Note: the PDK is modified. The flow below ran on IHP SG13G2 with a modified .lib file, in which the cells' delays, pin capacitances and power were randomly rescaled. The results are therefore not those of the original IHP SG13G2. The other PDK files (.lef, .gds, wire RC) are unchanged.

File: src/rtl/linear_interp_pkg.sv
// linear_interp_pkg: shared definitions for the linear interpolating upsampler.
//   state_t     : segment FSM states (EMPTY, WAIT, EMIT, TAIL)
//   delta_width : width of the signed difference between two samples
//   acc_width   : width of the signed interpolation accumulator
package linear_interp_pkg;

  typedef enum logic [1:0] {
    EMPTY,
    WAIT,
    EMIT,
    TAIL
  } state_t;

  // One extra bit so that (new - old) of two unsigned samples is representable.
  function automatic int delta_width(input int width);
    return width + 1;
  endfunction

  // Holds prev*F plus up to (F-1) signed deltas, plus a sign bit.
  function automatic int acc_width(input int width, input int log2_factor);
    return width + log2_factor + 1;
  endfunction

endpackage

File: src/rtl/linear_interp.sv
// linear_interp: streaming linear-interpolating upsampler.
// Every accepted input sample closes a segment [prev, nxt]; the block emits
// F = 2^LOG2_FACTOR samples floor(prev + k*(nxt-prev)/F), k = 0..F-1, and after
// the sample flagged in_last it emits that final sample once more.
// Ports:
//   clk, rst            : clock, synchronous active-high reset
//   in_valid/in_ready   : input handshake, in_data sample, in_last end of stream
//   out_valid/out_ready : output handshake, out_data interpolated sample
module linear_interp #(
  parameter int WIDTH       = 8,
  parameter int LOG2_FACTOR = 2
) (
  input  logic             clk,
  input  logic             rst,
  input  logic             in_valid,
  output logic             in_ready,
  input  logic [WIDTH-1:0] in_data,
  input  logic             in_last,
  output logic             out_valid,
  input  logic             out_ready,
  output logic [WIDTH-1:0] out_data
);

  import linear_interp_pkg::*;

  localparam int F       = 1 << LOG2_FACTOR;
  localparam int DELTA_W = delta_width(WIDTH);
  localparam int ACC_W   = acc_width(WIDTH, LOG2_FACTOR);
  // One extra bit keeps k non-zero-width when LOG2_FACTOR is 0.
  localparam int K_W     = LOG2_FACTOR + 1;
  localparam logic [K_W-1:0] K_LAST = K_W'(F - 1);

  state_t state, state_nxt;

  logic [WIDTH-1:0]          prev;
  logic [WIDTH-1:0]          nxt_sample;
  logic signed [DELTA_W-1:0] delta;
  logic signed [ACC_W-1:0]   acc;
  logic signed [ACC_W-1:0]   delta_ext;
  logic signed [ACC_W-1:0]   acc_next;
  logic [K_W-1:0]            k;
  logic                      last_flag;
  logic                      in_fire;
  logic                      out_fire;
  logic                      k_at_end;

  // in_ready depends on state only, so there is no path from out_ready.
  assign in_ready  = (state == EMPTY) || (state == WAIT);
  assign in_fire   = in_valid && in_ready;
  assign out_fire  = out_valid && out_ready;
  assign k_at_end  = (k == K_LAST);
  assign delta_ext = ACC_W'(delta);
  assign acc_next  = acc + delta_ext;

  always_ff @(posedge clk) begin
    if (rst) begin
      state <= EMPTY;
    end else begin
      state <= state_nxt;
    end
  end

  always_comb begin
    state_nxt = state;
    case (state)
      EMPTY: if (in_fire) state_nxt = in_last ? TAIL : WAIT;
      WAIT:  if (in_fire) state_nxt = EMIT;
      EMIT:  if (out_fire && k_at_end) state_nxt = last_flag ? TAIL : WAIT;
      TAIL:  if (out_fire) state_nxt = EMPTY;
      default: state_nxt = EMPTY;
    endcase
  end

  // The accumulator tracks prev*F + k*delta; since every output lies between
  // prev and nxt it is never negative, so dropping the low LOG2_FACTOR bits
  // is an exact floor division by F.
  always_ff @(posedge clk) begin
    if (rst) begin
      out_valid  <= 1'b0;
      out_data   <= '0;
      k          <= '0;
      acc        <= '0;
      prev       <= '0;
      delta      <= '0;
      nxt_sample <= '0;
      last_flag  <= 1'b0;
    end else begin
      case (state)
        EMPTY: begin
          if (in_fire) begin
            prev <= in_data;
            if (in_last) begin
              out_valid <= 1'b1;
              out_data  <= in_data;
            end
          end
        end
        WAIT: begin
          if (in_fire) begin
            delta      <= $signed({1'b0, in_data}) - $signed({1'b0, prev});
            acc        <= ACC_W'($signed({1'b0, prev})) <<< LOG2_FACTOR;
            k          <= '0;
            last_flag  <= in_last;
            nxt_sample <= in_data;
            out_valid  <= 1'b1;
            out_data   <= prev;
          end
        end
        EMIT: begin
          if (out_fire) begin
            if (!k_at_end) begin
              k        <= k + 1'b1;
              acc      <= acc_next;
              out_data <= WIDTH'(acc_next >>> LOG2_FACTOR);
            end else if (last_flag) begin
              out_data <= nxt_sample;
            end else begin
              prev      <= nxt_sample;
              out_valid <= 1'b0;
            end
          end
        end
        TAIL: begin
          if (out_fire) begin
            out_valid <= 1'b0;
          end
        end
        default: out_valid <= 1'b0;
      endcase
    end
  end

endmodule

File: config.mk
export PLATFORM = ihp-sg13g2
export DESIGN_NAME = linear_interp
export DESIGN_NICKNAME = d
export VERILOG_FILES = /design/src/rtl/linear_interp_pkg.sv /design/src/rtl/linear_interp.sv
export SDC_FILE = /design/constraint.sdc
export NUM_CORES = 1
export LEC_CHECK = 0
export BUFFER_PORTS_ARGS = -buffer_cell sg13g2_buf_2
export CAP_MARGIN = 5
export CORE_MARGIN = 20
export CORE_UTILIZATION = 62
export CTS_BUF_LIST = sg13g2_buf_4
export CTS_CLUSTER_SIZE = 5
export DETAILED_ROUTE_END_ITERATION = 12
export LIB_FILES = /design/modified/sg13g2_stdcell_typ_1p20V_25C.lib
export PLACE_DENSITY = 0.87
export SLEW_MARGIN = 30
export SYNTH_ARGS = -nofsm -noshare
export SYNTH_HDL_FRONTEND = slang
export SYNTH_SLANG_ARGS = --single-unit
File: constraint.sdc
create_clock -name clk -period 1.1 [get_ports clk]
set_input_delay 0.22 -clock clk [delete_from_list [all_inputs] [get_ports clk]]
set_output_delay 0.22 -clock clk [all_outputs]
set_load 0.1 [all_outputs]
File: ihp-sg13g2_excerpts/config.mk
# From ihp-sg13g2/config.mk (excerpt)
# A value set with ?= is a default, which the design's own settings replace.
export DONT_USE_CELLS += \
sg13g2_lgcp_1 \
sg13g2_sighold \
sg13g2_slgcp_1 \
sg13g2_dfrbp_2
export IO_PLACER_V ?= Metal2
export IO_PLACER_H ?= Metal3
export MIN_ROUTING_LAYER    ?= Metal2
export MAX_ROUTING_LAYER    ?= Metal5
File: ihp-sg13g2_excerpts/tech.lef
# From ihp-sg13g2/lef/sg13g2_tech.lef (excerpt)
LAYER Metal1
  TYPE ROUTING ;
  DIRECTION HORIZONTAL ;
  PITCH 0.42 ;
  WIDTH 0.16 ;
END Metal1
LAYER Metal2
  TYPE ROUTING ;
  DIRECTION VERTICAL ;
  PITCH 0.48 ;
  WIDTH 0.20 ;
END Metal2
LAYER Metal3
  TYPE ROUTING ;
  DIRECTION HORIZONTAL ;
  PITCH 0.42 ;
  WIDTH 0.20 ;
END Metal3
LAYER Metal4
  TYPE ROUTING ;
  DIRECTION VERTICAL ;
  PITCH 0.48 ;
  WIDTH 0.20 ;
END Metal4
LAYER Metal5
  TYPE ROUTING ;
  DIRECTION HORIZONTAL ;
  PITCH 0.42 ;
  WIDTH 0.20 ;
END Metal5
# From ihp-sg13g2/lef/sg13g2_stdcell.lef (excerpt)
SITE CoreSite
  CLASS CORE ;
  SIZE 0.48 BY 3.78 ;
END CoreSite
File: ihp-sg13g2_excerpts/setRC.tcl
# From ihp-sg13g2/setRC.tcl (excerpt)
# Resistance in kohm and capacitance in pF, per um of wire. Final timing uses extracted values instead.
set_layer_rc -layer Metal2 -resistance 2.53519E-03 -capacitance 1.69121E-04
set_layer_rc -layer Metal3 -resistance 1.54329E-03 -capacitance 1.82832E-04
set_layer_rc -layer Metal4 -resistance 6.31424E-04 -capacitance 1.66454E-04
set_layer_rc -layer Metal5 -resistance 6.84051E-04 -capacitance 8.57431E-05
set_wire_rc -signal -resistance 2.07259E-03 -capacitance 1.73072E-04
set_wire_rc -clock -resistance 2.48603E-03 -capacitance 1.44812E-04
File: ihp-sg13g2_excerpts/modified/cells.lib
/* Modified .lib (not the original IHP SG13G2 values) */
/* An excerpt, not the whole library; the values are the modified ones that the flow read. It holds,
   for a selection of cell families, the type with the most total area after synthesis of run 1. It
   also covers part of the worst setup path after synthesis of run 1. Delay tables are given for
   some arcs of that path, cut to the rows and columns near its slews and loads. Of an arc's
   conditions, only those that set its delay on the path are kept. Further tables are examples, with
   their first few index points only. Other cells, attributes and tables are omitted. */
/* /design/modified/sg13g2_stdcell_typ_1p20V_25C.lib (modified) */
library (sg13g2_stdcell_typ_1p20V_25C) {
  delay_model : table_lookup;
  capacitive_load_unit (1,pf);
  leakage_power_unit : "1pW";
  time_unit : "1ns";
  voltage_unit : "1V";
  nom_voltage : 1.2;
  power_lut_template (POWER_7x7ds1) {
    variable_1 : input_transition_time;
    variable_2 : total_output_net_capacitance;
  }
  lu_table_template (TIMING_DELAY_7x7ds1) {
    variable_1 : input_net_transition;
    variable_2 : total_output_net_capacitance;
  }
  power_lut_template (passive_POWER_7x1ds1) {
    variable_1 : input_transition_time;
  }
  cell (sg13g2_a21oi_1) {
    area : 9.072;
    cell_leakage_power : 165.992;
    pin (Y) {
      direction : "output";
      function : "!((A1*A2)+B1)";
      max_capacitance : 0.3;
      internal_power () {
        related_pin : "B1";
        rise_power (POWER_7x7ds1) {
          index_1 ("0.0186, 0.0966");
          index_2 ("0.001, 0.0234, 0.039");
          values ( \
            "0.0020284, 0.00243311, 0.00239577", \
            "0.00197463, 0.00220801, 0.00225145" \
          );
        }
      }
    }
    pin (A1) {
      direction : "input";
      capacitance : 0.00325503;
    }
    pin (A2) {
      direction : "input";
      capacitance : 0.00329345;
    }
    pin (B1) {
      direction : "input";
      capacitance : 0.00310855;
    }
  }
  cell (sg13g2_a22oi_1) {
    area : 10.8486;
    pin (Y) {
      direction : "output";
      function : "!((A1*A2)+(B1*B2))";
      max_capacitance : 0.3;
      timing () {
        related_pin : "B2";
        timing_sense : negative_unate;
        timing_type : combinational;
        when : "(A1 * !A2)";
        cell_rise (TIMING_DELAY_7x7ds1) {
          index_1 ("0.0186, 0.0966");
          index_2 ("0.001, 0.0234");
          values ( \
            "0.0322587, 0.119653", \
            "0.0506341, 0.142991" \
          );
        }
      }
    }
    pin (A1) {
      direction : "input";
      capacitance : 0.0033519;
    }
    pin (A2) {
      direction : "input";
      capacitance : 0.00334335;
    }
    pin (B1) {
      direction : "input";
      capacitance : 0.0032809;
    }
    pin (B2) {
      direction : "input";
      capacitance : 0.00325662;
    }
  }
  cell (sg13g2_and2_1) {
    area : 9.072;
    cell_leakage_power : 154.123;
    pin (X) {
      direction : "output";
      function : "(A*B)";
      max_capacitance : 0.3;
      timing () {
        related_pin : "A";
        timing_sense : positive_unate;
        timing_type : combinational;
        cell_rise (TIMING_DELAY_7x7ds1) {
          index_1 ("0.0186, 0.0966");
          index_2 ("0.001, 0.0234");
          values ( \
            "0.0483972, 0.0986099", \
            "0.0718957, 0.122819" \
          );
        }
      }
    }
    pin (A) {
      direction : "input";
      capacitance : 0.00213575;
    }
    pin (B) {
      direction : "input";
      capacitance : 0.00213034;
    }
  }
  cell (sg13g2_buf_1) {
    area : 7.2576;
    cell_leakage_power : 183.126;
    pin (X) {
      direction : "output";
      function : "A";
      max_capacitance : 0.3;
      timing () {
        related_pin : "A";
        timing_sense : positive_unate;
        timing_type : combinational;
        cell_rise (TIMING_DELAY_7x7ds1) {
          index_1 ("0.0186, 0.0966, 0.174");
          index_2 ("0.0234, 0.039");
          values ( \
            "0.0991709, 0.136646", \
            "0.128336, 0.165872", \
            "0.14687, 0.184335" \
          );
        }
      }
    }
    pin (A) {
      direction : "input";
      capacitance : 0.00203705;
    }
  }
  cell (sg13g2_buf_2) {
    area : 9.072;
    pin (X) {
      direction : "output";
      function : "A";
      max_capacitance : 0.6;
      timing () {
        related_pin : "A";
        timing_sense : positive_unate;
        timing_type : combinational;
        cell_rise (TIMING_DELAY_7x7ds1) {
          index_1 ("0.0186, 0.0966");
          index_2 ("0.001, 0.0468, 0.078");
          values ( \
            "0.0482187, 0.108534, 0.146172", \
            "0.0804172, 0.141662, 0.179258" \
          );
        }
      }
    }
    pin (A) {
      direction : "input";
      capacitance : 0.00235733;
    }
  }
  cell (sg13g2_dfrbpq_1) {
    area : 48.9888;
    cell_leakage_power : 602.409;
    pin (Q) {
      direction : "output";
      function : "IQ";
      max_capacitance : 0.3;
      timing () {
        related_pin : "CLK";
        timing_sense : non_unate;
        timing_type : rising_edge;
        cell_rise (TIMING_DELAY_7x7ds1) {
          index_1 ("0.0186, 0.0966, 0.174");
          index_2 ("0.108, 0.18");
          values ( \
            "0.301147, 0.432604", \
            "0.326216, 0.457757", \
            "0.343039, 0.474527" \
          );
        }
      }
    }
    pin (CLK) {
      direction : "input";
      capacitance : 0.00274198;
      internal_power () {
        rise_power (passive_POWER_7x1ds1) {
          index_1 ("0.0186, 0.0966");
          values ( \
            "0.00762229, 0.00735574" \
          );
        }
      }
    }
    pin (D) {
      direction : "input";
      capacitance : 0.00140542;
    }
    pin (RESET_B) {
      direction : "input";
      capacitance : 0.00503579;
    }
    ff (IQ,IQN) {
      clear : "RESET_B'";
      clocked_on : "CLK";
      next_state : "D";
    }
  }
  cell (sg13g2_inv_1) {
    area : 5.4432;
    cell_leakage_power : 47.2524;
    pin (Y) {
      direction : "output";
      function : "!(A)";
      max_capacitance : 0.3;
      timing () {
        related_pin : "A";
        timing_sense : negative_unate;
        timing_type : combinational;
        cell_rise (TIMING_DELAY_7x7ds1) {
          index_1 ("0.0186, 0.0966, 0.174");
          index_2 ("0.001, 0.0234, 0.039");
          values ( \
            "0.0150122, 0.0619747, 0.09354", \
            "0.0290784, 0.0929867, 0.12581", \
            "0.0361053, 0.117552, 0.154203" \
          );
        }
      }
    }
    pin (A) {
      direction : "input";
      capacitance : 0.00329757;
    }
  }
  cell (sg13g2_mux2_1) {
    area : 18.144;
    cell_leakage_power : 275.9;
    pin (X) {
      direction : "output";
      function : "(!S*A0)+(S*A1)";
      max_capacitance : 0.3;
      timing () {
        related_pin : "A0";
        timing_sense : positive_unate;
        timing_type : combinational;
        cell_rise (TIMING_DELAY_7x7ds1) {
          index_1 ("0.0186, 0.0966, 0.174");
          index_2 ("0.001, 0.0234, 0.039");
          values ( \
            "0.0528785, 0.100146, 0.129856", \
            "0.0766482, 0.124138, 0.153913", \
            "0.0928234, 0.140911, 0.170782" \
          );
        }
      }
    }
    pin (A0) {
      direction : "input";
      capacitance : 0.00308641;
    }
    pin (A1) {
      direction : "input";
      capacitance : 0.00320192;
    }
    pin (S) {
      direction : "input";
      capacitance : 0.00560584;
    }
  }
  cell (sg13g2_nand2_1) {
    area : 7.2576;
    cell_leakage_power : 66.6214;
    pin (Y) {
      direction : "output";
      function : "!(A*B)";
      max_capacitance : 0.3;
      timing () {
        related_pin : "A";
        timing_sense : negative_unate;
        timing_type : combinational;
        cell_fall (TIMING_DELAY_7x7ds1) {
          index_1 ("0.0966, 0.174, 0.3294");
          index_2 ("0.001, 0.0234, 0.039");
          values ( \
            "0.042345, 0.132479, 0.184142", \
            "0.0526182, 0.160958, 0.216152", \
            "0.0666672, 0.205724, 0.270474" \
          );
        }
      }
    }
    pin (A) {
      direction : "input";
      capacitance : 0.00354969;
    }
    pin (B) {
      direction : "input";
      capacitance : 0.00366309;
    }
  }
  cell (sg13g2_nor2_1) {
    area : 7.2576;
    cell_leakage_power : 63.8511;
    pin (Y) {
      direction : "output";
      function : "!(A+B)";
      max_capacitance : 0.3;
      timing () {
        related_pin : "A";
        timing_sense : negative_unate;
        timing_type : combinational;
        cell_rise (TIMING_DELAY_7x7ds1) {
          index_1 ("0.0186, 0.0966");
          index_2 ("0.001, 0.0234");
          values ( \
            "0.0310414, 0.127959", \
            "0.0485518, 0.15099" \
          );
        }
      }
      internal_power () {
        related_pin : "B";
        rise_power (POWER_7x7ds1) {
          index_1 ("0.0186, 0.0966");
          index_2 ("0.001, 0.0234");
          values ( \
            "0.00257644, 0.00305833", \
            "0.00248022, 0.00276618" \
          );
        }
      }
    }
    pin (A) {
      direction : "input";
      capacitance : 0.00261498;
    }
    pin (B) {
      direction : "input";
      capacitance : 0.00251039;
    }
  }
  cell (sg13g2_o21ai_1) {
    area : 9.072;
    cell_leakage_power : 157.034;
    pin (Y) {
      direction : "output";
      function : "!((A1+A2)*B1)";
      max_capacitance : 0.3;
      timing () {
        related_pin : "A1";
        timing_sense : negative_unate;
        timing_type : combinational;
        cell_rise (TIMING_DELAY_7x7ds1) {
          index_1 ("0.0186, 0.0966");
          index_2 ("0.001, 0.0234");
          values ( \
            "0.0454522, 0.152066", \
            "0.0648368, 0.174102" \
          );
        }
      }
    }
    pin (A1) {
      direction : "input";
      capacitance : 0.00337155;
    }
    pin (A2) {
      direction : "input";
      capacitance : 0.0033406;
    }
    pin (B1) {
      direction : "input";
      capacitance : 0.00320963;
    }
  }
  cell (sg13g2_or2_1) {
    area : 9.072;
    cell_leakage_power : 166.598;
    pin (X) {
      direction : "output";
      function : "(A+B)";
      max_capacitance : 0.3;
      timing () {
        related_pin : "B";
        timing_sense : positive_unate;
        timing_type : combinational;
        cell_fall (TIMING_DELAY_7x7ds1) {
          index_1 ("0.0966, 0.174");
          index_2 ("0.001, 0.0234");
          values ( \
            "0.0778648, 0.12119", \
            "0.0928257, 0.137151" \
          );
        }
      }
    }
    pin (A) {
      direction : "input";
      capacitance : 0.00222187;
    }
    pin (B) {
      direction : "input";
      capacitance : 0.00206741;
    }
  }
  cell (sg13g2_tiehi) {
    area : 7.2576;
    cell_leakage_power : 48.1949;
    pin (L_HI) {
      direction : "output";
      function : "1";
    }
  }
  cell (sg13g2_xnor2_1) {
    area : 14.5152;
    cell_leakage_power : 161.657;
    pin (Y) {
      direction : "output";
      function : "!(A^B)";
      max_capacitance : 0.3;
      timing () {
        related_pin : "A";
        timing_sense : non_unate;
        timing_type : combinational;
        cell_rise (TIMING_DELAY_7x7ds1) {
          index_1 ("0.0186, 0.0966");
          index_2 ("0.001, 0.0234");
          values ( \
            "0.0315497, 0.108121", \
            "0.0475239, 0.126778" \
          );
        }
      }
    }
    pin (A) {
      direction : "input";
      capacitance : 0.0069148;
    }
    pin (B) {
      direction : "input";
      capacitance : 0.00625862;
    }
  }
}
# results with the modified .lib
# Cells and area after synthesis of run 1, for the excerpt's cell types
[synth_cell_usage]
columns = ["cell_type", "n", "area_um2"]
rows = [
  ["dfrbpq_1", 50, 2449.4],
  ["a21oi_1", 47, 426.4],
  ["nor2_1", 58, 420.9],
  ["nand2_1", 49, 355.6],
  ["o21ai_1", 38, 344.7],
  ["xnor2_1", 14, 203.2],
  ["mux2_1", 11, 199.6],
  ["buf_1", 22, 159.7],
  ["a22oi_1", 12, 130.2],
  ["buf_2", 14, 127.0],
  ["inv_1", 15, 81.6],
  ["and2_1", 7, 63.5],
  ["or2_1", 3, 27.2],
  ["tiehi", 1, 7.3],
  ["other types (21)", 124, 1486.0],
  ["total", 465, 6482.4],
]

# Worst setup path after synthesis of run 1, arc by arc
# Ideal clock, no wire load.
[synth_launch]
path_kind = "register to register"
launch_clock_arrival_ns = 0.0000
[synth_arcs]
columns = ["cell_type", "pins", "edges", "input_slew_ns", "fanout", "output_load_pF", "arc_delay_ns"]
rows = [
  ["dfrbpq_1", "CLK -> Q", "rise -> rise", 0.0000, 4, 0.1105, 0.2997],
  ["nand2_1", "A -> Y", "rise -> fall", 0.2984, 5, 0.0128, 0.1337],
  ["or2_1", "B -> X", "fall -> fall", 0.1044, 2, 0.0056, 0.0883],
  ["a22oi_1", "B2 -> Y", "fall -> rise", 0.0245, 1, 0.0024, 0.0391],
  ["buf_2", "A -> X", "rise -> rise", 0.0431, 7, 0.0188, 0.0819],
  ["buf_1", "A -> X", "rise -> rise", 0.0432, 10, 0.0330, 0.1316],
  ["nand2b_1", "A_N -> Y", "rise -> rise", 0.1227, 1, 0.0032, 0.0793],
  ["a21oi_1", "A1 -> Y", "rise -> fall", 0.0499, 1, 0.0014, 0.0350],
]
[synth_path_end]
arrival_ns = 0.8886
required_ns = 1.0206
setup_slack_ns = 0.1321

# results with the modified .lib
==> impl_metrics.toml, run 1 <==
[status]
status = "finished, final reports clean"

[setup_path]
crit_path_end_kind = "flop"
cp-start-kind = "flop"
r2r_start = "state[1]"
critPathMaxFanout = 8
cp.arrival_ns = 1.12
regToRegSetupSlack_ns = 0.09
r2r_end = "out_data[1]"
crit_type = "flop to flop"
cp.required_ns = 1.22
reg2reg_depth = 7

[drt]
dr.pass1.iters = 4
wl_per_cell_um = 22.5
antenna_left = 0
first_iter_violations = 263
dr_total_vias = 3383
routed_wirelength_um = 12100
via_per_inst = 6.28
drcViolationCount = 0

[floorplan]
die_h_um = 142
taps = 0
io_pins = 23
die_w_um = 142
start_util = 0.648
fp-row-count = 26
dieArea_um2 = 20200
core_um2 = 10000

[yosys]
synthSimpleGateAreaFrac = 0.289
synthTopCellsByArea = "dfrbpq_1, a21oi_1, nor2_1, nand2_1, o21ai_1"
synthMostInstantiatedCell = "nor2_1"
ys_ff_latch = 50
synthMuxAreaShare = 0.0308
syn_inst = 465
synth_top_area_cell = "dfrbpq_1"
synth-warning-count = 1
synth.avg_cell_area_um2 = 13.9
synth_xor_xnor_area_share = 0.0381
synth_top_area_frac = 0.378
synth.yosys.seq_area_share = 0.378
synth-main-ff-cell = "dfrbpq_1"
synth_compound_area_frac = 0.178
synth_area_um2 = 6480
synth_comb_area_leader = "simple AND/OR/NAND/NOR gates"
synth_commonest_cells = "nor2_1, dfrbpq_1, nand2_1"
synth_cell_type_count = 35

[clock_network]
cts_resized = 0
cts_setup_buffers = 0
cts_tree = "done"
clk_pin_slew_ns = 0.04
ctsHoldBuffers = 0
cts.sinks = 50
cts_root_buf = "buf_4"
htree_levels = 3
clock_latency_ns = 0.20
numCtsBuffers = 9
clockBufferDepth = 2

[sta]
slew_headroom = 0.909
skew_ns = 0.00584
tns_ns = 0
tightest_slew_ns = 0.229
setup_viol = 0
rsz0062_at_grt = "false"
max_freq_mhz = 993
period_share = 0.915
fin_crit_ns = 1.01
hold_viol_final = 0
drv_fanout = 0
holdWs_ns = 0.163
slew_viol_final = 0

[power]
leakage_nw = 204
p_total_mw = 3.27
ir_worst_vdd_v = 0.00552
power-per-cell-area_nw_per_um2 = 468

[grt]
grt_pass1_wl_um = 19300
antenna_found_initial = 0
grt.overflow.total = 0
grt_pass1_vias = 3212
grt_max_degree = 9
grt_use_total = 0.0836

[hold_path]
holdPathStages = 3
hold_class = "primary input to flop"
hold_end = "last_flag"
hold_path_startpoint = "in_last"

[layout]
finalInstanceArea_um2 = 6980
nets = 548
antenna_cells = 0
syn2layout_area_growth_pct = 7.64
drive_above_1_share = 0.0983

[place]
dpl.hpwl_um = 9610
gp_congestion = 0.474
placed_area_um2 = 6810
io_buffer_count = 22

[job]
drv_cap = 0
## critical path, cell delays in order (launching register included)
cell and delay (ns):
dfrbpq_1 0.14, buf_1 0.12, nor2b_1 0.08, o21ai_1 0.07, a22oi_1 0.19, buf_1 0.18, nand2b_1 0.10, a21oi_1 0.05
## per-layer routing
| metal | up-vias | wire length [um] | track usage |
|---|---|---|---|
| Metal1 | 1708 | - | - |
| Metal2 | 1537 | 6360 | 0.223 |
| Metal3 | 134 | 5030 | 0.124 |
| Metal4 | 4 | 682 | 0 |
| Metal5 | - | 32 | 0 |
## registers in the layout, summed over array words and instances, names as in the netlist
register / cells
state: 2
delta: 9
k: 3
acc: 10
out_valid: 1
last_flag: 1
out_data: 8
prev: 8
nxt_sample: 8
## power breakdown
group	switching (mW)	internal (mW)
combinational	0.505	0.240
clock	0.409	0.232
sequential	0.0841	1.79
total	0.998	2.27
## worst max-delay path by stage
stage               depth (start not counted)          end  startpoint  slack [ns]
floorplan                                   7  out_data[0]   out_valid        0.13
global placement                            7  out_data[1]    in_valid        0.13
detailed placement                          8     delta[7]  in_data[1]        0.09
CTS                                         3     in_ready    state[1]         0.1
global route                                7  out_data[1]    state[1]        0.01
finish                                      7  out_data[1]    state[1]        0.09
## per-stage QoR
step	worst slack (ns)	utilization	std cells
global placement	0.125	0.681	524
CTS	0.0964	0.698	539
finish	0.0931	0.698	539
detailed placement	0.0936	0.681	524
global route	0.0133	0.698	539
floorplan	0.132	-	514
## cell families after synthesis
kind of cell           after synthesis
buffers and inverters               59
AND/OR/NAND/NOR                    212
multiplexers                        11
other                                1
XOR/XNOR                            17
flip-flops                          50
AO/OA/AOI/OAI                      115
## cell usage in the layout (no fill, tap or decap), drive strengths merged, types with 2 or more instances in the layout
cell type,n
a21o,5
mux2,11
and3,5
xor2,3
dfrbpq,50
a221oi,12
nand2,53
and2,7
nand2b,21
nand3b,5
nor2,60
inv,21
tiehi,50
xnor2,14
nand4,3
nand3,14
nor3,24
a21oi,48
or2,3
nor2b,12
o21ai,38
buf,63
or3,2
a22oi,12
## layout make-up
cell class,instances,area [um2]
tie cells,50,363
fillers,511,3020
clock buffers,9,131
inverters,15,81.6
flip-flops and latches,50,2450
repair buffers,54,446
multi-input cells,355,3470
clock inverters,6,32.7
No activity file was read; power rests on OpenSTA's default activity.
==> inputs of run 2 (changes only) <==
--- a/config.mk
+++ b/config.mk
@@ -10,10 +10,11 @@
 export CORE_MARGIN = 20
 export CORE_UTILIZATION = 62
 export CTS_BUF_LIST = sg13g2_buf_4
-export CTS_CLUSTER_SIZE = 5
+export CTS_CLUSTER_SIZE = 8
 export DETAILED_ROUTE_END_ITERATION = 12
 export LIB_FILES = /design/modified/sg13g2_stdcell_typ_1p20V_25C.lib
 export PLACE_DENSITY = 0.87
+export SETUP_SLACK_MARGIN = 0.15
 export SLEW_MARGIN = 30
 export SYNTH_ARGS = -nofsm -noshare
 export SYNTH_HDL_FRONTEND = slang
# results with the modified .lib
==> run 2 against run 1 <==
Compared with the run above: clock skew rose by 0.0014 ns; routed wire length rose by 4.0%; sequential share of layout area fell by 1.1 points; power rose by 1.2%; combinational power rose by 3.9%; critical path depth rose by 2; final cell count rose by 4.8%; critical path type unchanged; highest routed layer is now Metal4.
==> impl_metrics.toml, run 2 (same netlist as run 1, synthesis figures left out) <==
[status]
status = "finished, final reports clean"

[floorplan]
fp-row-count = 26
dieArea_um2 = 20200
start_util = 0.648
die_w_um = 142
io_pins = 23
core_um2 = 10000
taps = 0
die_h_um = 142

[place]
io_buffer_count = 22
placed_area_um2 = 6820
placedCellCount = 525
gp_congestion = 0.475
dpl.hpwl_um = 9650

[setup_path]
cp.arrival_ns = 1.05
cpMostUsedCell = "o21ai_1"
crit_path_end_kind = "flop"
cp-start-kind = "flop"
regToRegSetupSlack_ns = 0.16
crit_buf_inv = 2
crit_type = "flop to flop"
crit_chain = "a22oi_1 > o21ai_1 > a221oi_1 > buf_1 > o21ai_1 > nand4_1 > buf_2 > mux2_1 > a21oi_2"
reg2reg_depth = 9
path_delay_family = "compound AO/OA/AOI/OAI gates"
r2r_end = "acc[9]"
cp.required_ns = 1.21
crit_slowest_cell = "a221oi_1"
r2r_start = "delta[3]"
cp_slowest_stage_delay_ns = 0.19
critPathMaxFanout = 5

[layout]
antenna_cells = 0
regMostFlops = "acc"
nets = 573
final_common_cell = "nor2_1"
syn2layout_area_growth_pct = 11.9
final_cell_mix = "nor2_1, tiehi, nand2_1, buf_1, a21oi_1"
finalInstanceArea_um2 = 7250
top_regs = "acc x10, delta x9"
drive_above_1_share = 0.127
largest_reg_flops = 10
post_layout_nonfiller_instances = 565

[sta]
hold_viol_final = 0
period_share = 0.850
max_freq_mhz = 1070
tns_ns = 0
tightest_slew_ns = 0.216
slew_headroom = 0.914
setup_viol = 0
slew_viol_final = 0
skew_ns = 0.00722
fin_crit_ns = 0.935
rsz0062_at_grt = "true"
drv_fanout = 0

[hold_path]
hold_class = "primary input to flop"
hold_path_startpoint = "in_last"
hold_end = "last_flag"
holdPathStages = 3

[drt]
wl_per_cell_um = 22.3
routed_wirelength_um = 12600
via_per_inst = 6.07
antenna_left = 0
dr_total_vias = 3430
dr.pass1.iters = 4
drcViolationCount = 0
first_iter_violations = 231

[grt]
grt_pass1_vias = 3226
grt_max_degree = 9
antenna_found_initial = 0
grt.overflow.total = 0
grt_use_total = 0.0834
grt_pass1_wl_um = 19500

[clock_network]
htree_levels = 3
clock_latency_ns = 0.19
numCtsBuffers = 9
clockBufferDepth = 2
cts.sinks = 50
ctsHoldBuffers = 0
cts_tree = "done"
clk_pin_slew_ns = 0.05
cts_root_buf = "buf_4"

[power]
leakage_nw = 197
power-per-cell-area_nw_per_um2 = 456
ir_worst_vdd_v = 0.00478

[job]
drv_cap = 0
[run 2: cell types whose count changed in the layout (fill, tap and decap cells not counted), sizes merged]
cell and delta:
buf +25, inv +1
[run 2: worst max path at each step]
stage               start  slack, ns          end  cells after the start
2_1_floorplan  in_data[1]       0.21     delta[7]                      8
3_3_place_gp     in_valid       0.14  out_data[7]                      8
3_5_place_dp     in_valid       0.12  out_data[6]                      7
4_1_cts          delta[3]       0.15  out_data[6]                      7
5_1_grt            acc[2]       0.11  out_data[5]                      8
6_report         delta[3]       0.16       acc[9]                      9
[run 2: report_power, final]
group | switching, mW | internal [mW] | total [mW]
Sequential | 0.0793 | 1.80 | 1.88
Combinational | 0.516 | 0.258 | 0.774
Clock | 0.420 | 0.235 | 0.655
[run 2: area by class of cell]
cell class | instances | area, um2
Inverter | 15 | 83.5
Fill cell | 504 | 2750
Clock inverter | 7 | 38.1
Clock buffer | 9 | 131
Timing Repair Buffer | 79 | 668
Sequential cell | 50 | 2470
Tie cell | 50 | 363
Multi-Input combinational cell | 355 | 3500
[run 2: metal layers]
metal | routed length, um | part of all wire | GRT usage | vias to the layer above
Metal4 | 576 | 0.046 | 0.000936 | 0
Metal1 | - | - | - | 1760
Metal3 | 5080 | 0.40 | 0.121 | 103
Metal5 | 0 | 0 | 0 | -
Metal2 | 6930 | 0.55 | 0.224 | 1567
[run 2: metrics by stage]
step	setup slack (ns)	hold WS, ns	utilization	power (mW)
floorplan	0.210	0.176	-	2.48
global placement	0.139	0.186	0.682	2.60
detailed placement	0.117	0.188	0.682	2.63
CTS	0.151	0.167	0.701	3.28
global route	0.115	0.158	0.725	3.46
finish	0.165	0.175	0.725	3.31
[run 2: worst reg2reg max path, stage by stage (launching register included)]
cell and delay, ns:
dfrbpq_2 0.13, a22oi_1 0.05, o21ai_1 0.07, a221oi_1 0.19, buf_1 0.11, o21ai_1 0.04, nand4_1 0.03, buf_2 0.08
mux2_1 0.11, a21oi_2 0.03
[run 2: timing repair]
action                     CTS  global route
gates resized for setup      2            20
pin swaps                    1            15
setup buffers                1            23
setup endpoints to repair    5            25
gates cloned                 0             0
==> inputs of run 3 (changes only) <==
--- a/config.mk
+++ b/config.mk
@@ -8,12 +8,12 @@
 export BUFFER_PORTS_ARGS = -buffer_cell sg13g2_buf_2
 export CAP_MARGIN = 5
 export CORE_MARGIN = 20
-export CORE_UTILIZATION = 62
+export CORE_UTILIZATION = 50
 export CTS_BUF_LIST = sg13g2_buf_4
 export CTS_CLUSTER_SIZE = 8
 export DETAILED_ROUTE_END_ITERATION = 12
 export LIB_FILES = /design/modified/sg13g2_stdcell_typ_1p20V_25C.lib
-export PLACE_DENSITY = 0.87
+export PLACE_DENSITY = 0.73
 export SETUP_SLACK_MARGIN = 0.15
 export SLEW_MARGIN = 30
 export SYNTH_ARGS = -nofsm -noshare
==> constraint.sdc (replaced) <==
create_clock -name clk -period 1.15 [get_ports clk]
set_input_delay 0.23 -clock clk [delete_from_list [all_inputs] [get_ports clk]]
set_output_delay 0.23 -clock clk [all_outputs]
set_load 0.1 [all_outputs]
# results with the modified .lib
==> run 3 against run 2 <==
Compared with the run above: via count is 4.3% lower; sequential power is 4% lower; sequential cell count stayed put; routed wire length is 1.1% lower; core utilization is 16 points lower; worst hold slack hardly changed; design area is 2.6% lower; largest cell class unchanged; largest power group unchanged; highest routed layer is now Metal5.
==> impl_metrics.toml, run 3 (same netlist as run 1, synthesis figures left out) <==
[status]
status = "finished, final reports clean"

[place]
gp_congestion = 0.473
io_buffer_count = 22
dp_slack_ns = 0.157
dpl.hpwl_um = 9920

[sta]
period_share = 0.832
setup_slack_ns = 0.193
max_freq_mhz = 1050
rsz0062_at_grt = "true"
drv_fanout = 0
tns_ns = 0
holdWs_ns = 0.175
setup_viol = 0
hold_viol_final = 0
fin_crit_ns = 0.957
slew_headroom = 0.911
slew_viol_final = 0
tightest_slew_ns = 0.222
skew_ns = 0.00771

[drt]
dr.pass1.iters = 4
first_iter_violations = 218
wl_metal2_um = 6440
dr_total_vias = 3281
wl_per_cell_um = 22.9
drcViolationCount = 0
routed_wirelength_um = 12400
wl_metal3_um = 5460
via_per_inst = 6.03
antenna_left = 0
wl_metal4_um = 509

[setup_path]
cp-start-kind = "flop"
crit_type = "flop to flop"
crit_path_end_kind = "flop"
reg2reg_depth = 8
cp.required_ns = 1.27
critPathMaxFanout = 6
cp.arrival_ns = 1.08

[power]
ir_worst_vdd_v = 0.00932
leakage_nw = 325
power-per-cell-area_nw_per_um2 = 447

[layout]
top_regs = "acc x10, delta x9"
drive_above_1_share = 0.108
final_common_cell = "nor2_1"
final_cell_mix = "nor2_1, dfrbpq_1, tiehi"
fillers = 717
syn2layout_area_growth_pct = 8.93
antenna_cells = 0
regMostFlops = "acc"
largest_reg_flops = 10
nets = 553
regArea_um2 = 2450
multi_input_area_um2 = 3480

[floorplan]
die_h_um = 154
start_util = 0.522
io_pins = 23
core_um2 = 12400
fp-row-count = 29
die_w_um = 154
dieArea_um2 = 23700
taps = 0

[grt]
grt_max_degree = 9
grt_pass1_vias = 3296
grt_pass1_wl_um = 20300
grt.overflow.total = 0
antenna_found_initial = 0
grt_use_total = 0.0733

[clock_network]
clock_latency_ns = 0.20
cts_root_buf = "buf_4"
numCtsBuffers = 9
clockBufferDepth = 2
clk_pin_slew_ns = 0.05
ctsHoldBuffers = 0
htree_levels = 3
cts_tree = "done"
cts.sinks = 50

[hold_path]
holdPathStages = 3
hold_class = "primary input to flop"

[job]
drv_cap = 0
## run 3: cell count changes in the layout (fill, tap and decap cells not counted)
cell and delta:
and2_2 +1, dfrbpq_2 -10, nor4_1 +1, nor2b_1 +2, buf_1 -21, inv_2 -1
a21oi_2 -1, nor2b_2 -2, nor4_2 -1, a21oi_1 +1, dfrbpq_1 +10, buf_2 +1
and2_1 -1
## run 3: path summary, 6_finish.rpt
check | startpoint | endpoint | slack (ns)
hold reg to reg | k[2] | k[2] | 0.20
setup reg to reg | delta[3] | out_data[7] | 0.19
hold / removal | in_last | last_flag | 0.18
setup / recovery | delta[3] | out_data[7] | 0.19
## run 3: area by class of cell
class,count,area share
clock buffer,9,0.0185
clock inverter,6,0.00462
timing repair buffer,59,0.0743
sequential,50,0.347
multi-input combinational,355,0.493
inverter,15,0.0116
tie,50,0.0514
## run 3: worst max-delay path, cell delays in order, from the launching register on
cell	delay (ns)
dfrbpq_1	0.16
a22oi_1	0.06
o21ai_1	0.07
a221oi_1	0.18
or4_1	0.10
nand4_1	0.08
buf_4	0.09
and2_1	0.05
or3_1	0.09
## run 3: stage by stage
step                total power, mW  cell area (um2)   util  instances
floorplan                      2.37             6840      -        514
global placement               2.50             6810  0.549        525
detailed placement             2.52             6810  0.549        525
CTS                            3.15             6970  0.562        540
global route                   3.33             7060  0.569        544
finish                         3.16             7060  0.569        544
## run 3: what timing repair did
item                       in CTS  in global routing
setup buffers                   0                  4
gates resized for setup         0                 10
hold endpoints to repair        0                  0
setup endpoints to repair       0                 28
## run 3: power by group
group	internal, mW	switching, mW	total (mW)
Combinational	0.243	0.485	0.728
Sequential	1.72	0.0799	1.80
Clock	0.222	0.413	0.636
## run 3: routing by layer
layer,track usage,vias to the layer above,part of all wire
Metal5,0,-,0.0035
Metal4,0.000581,2,0.041
Metal3,0.114,89,0.44
Metal2,0.188,1467,0.52
Metal1,-,1723,-
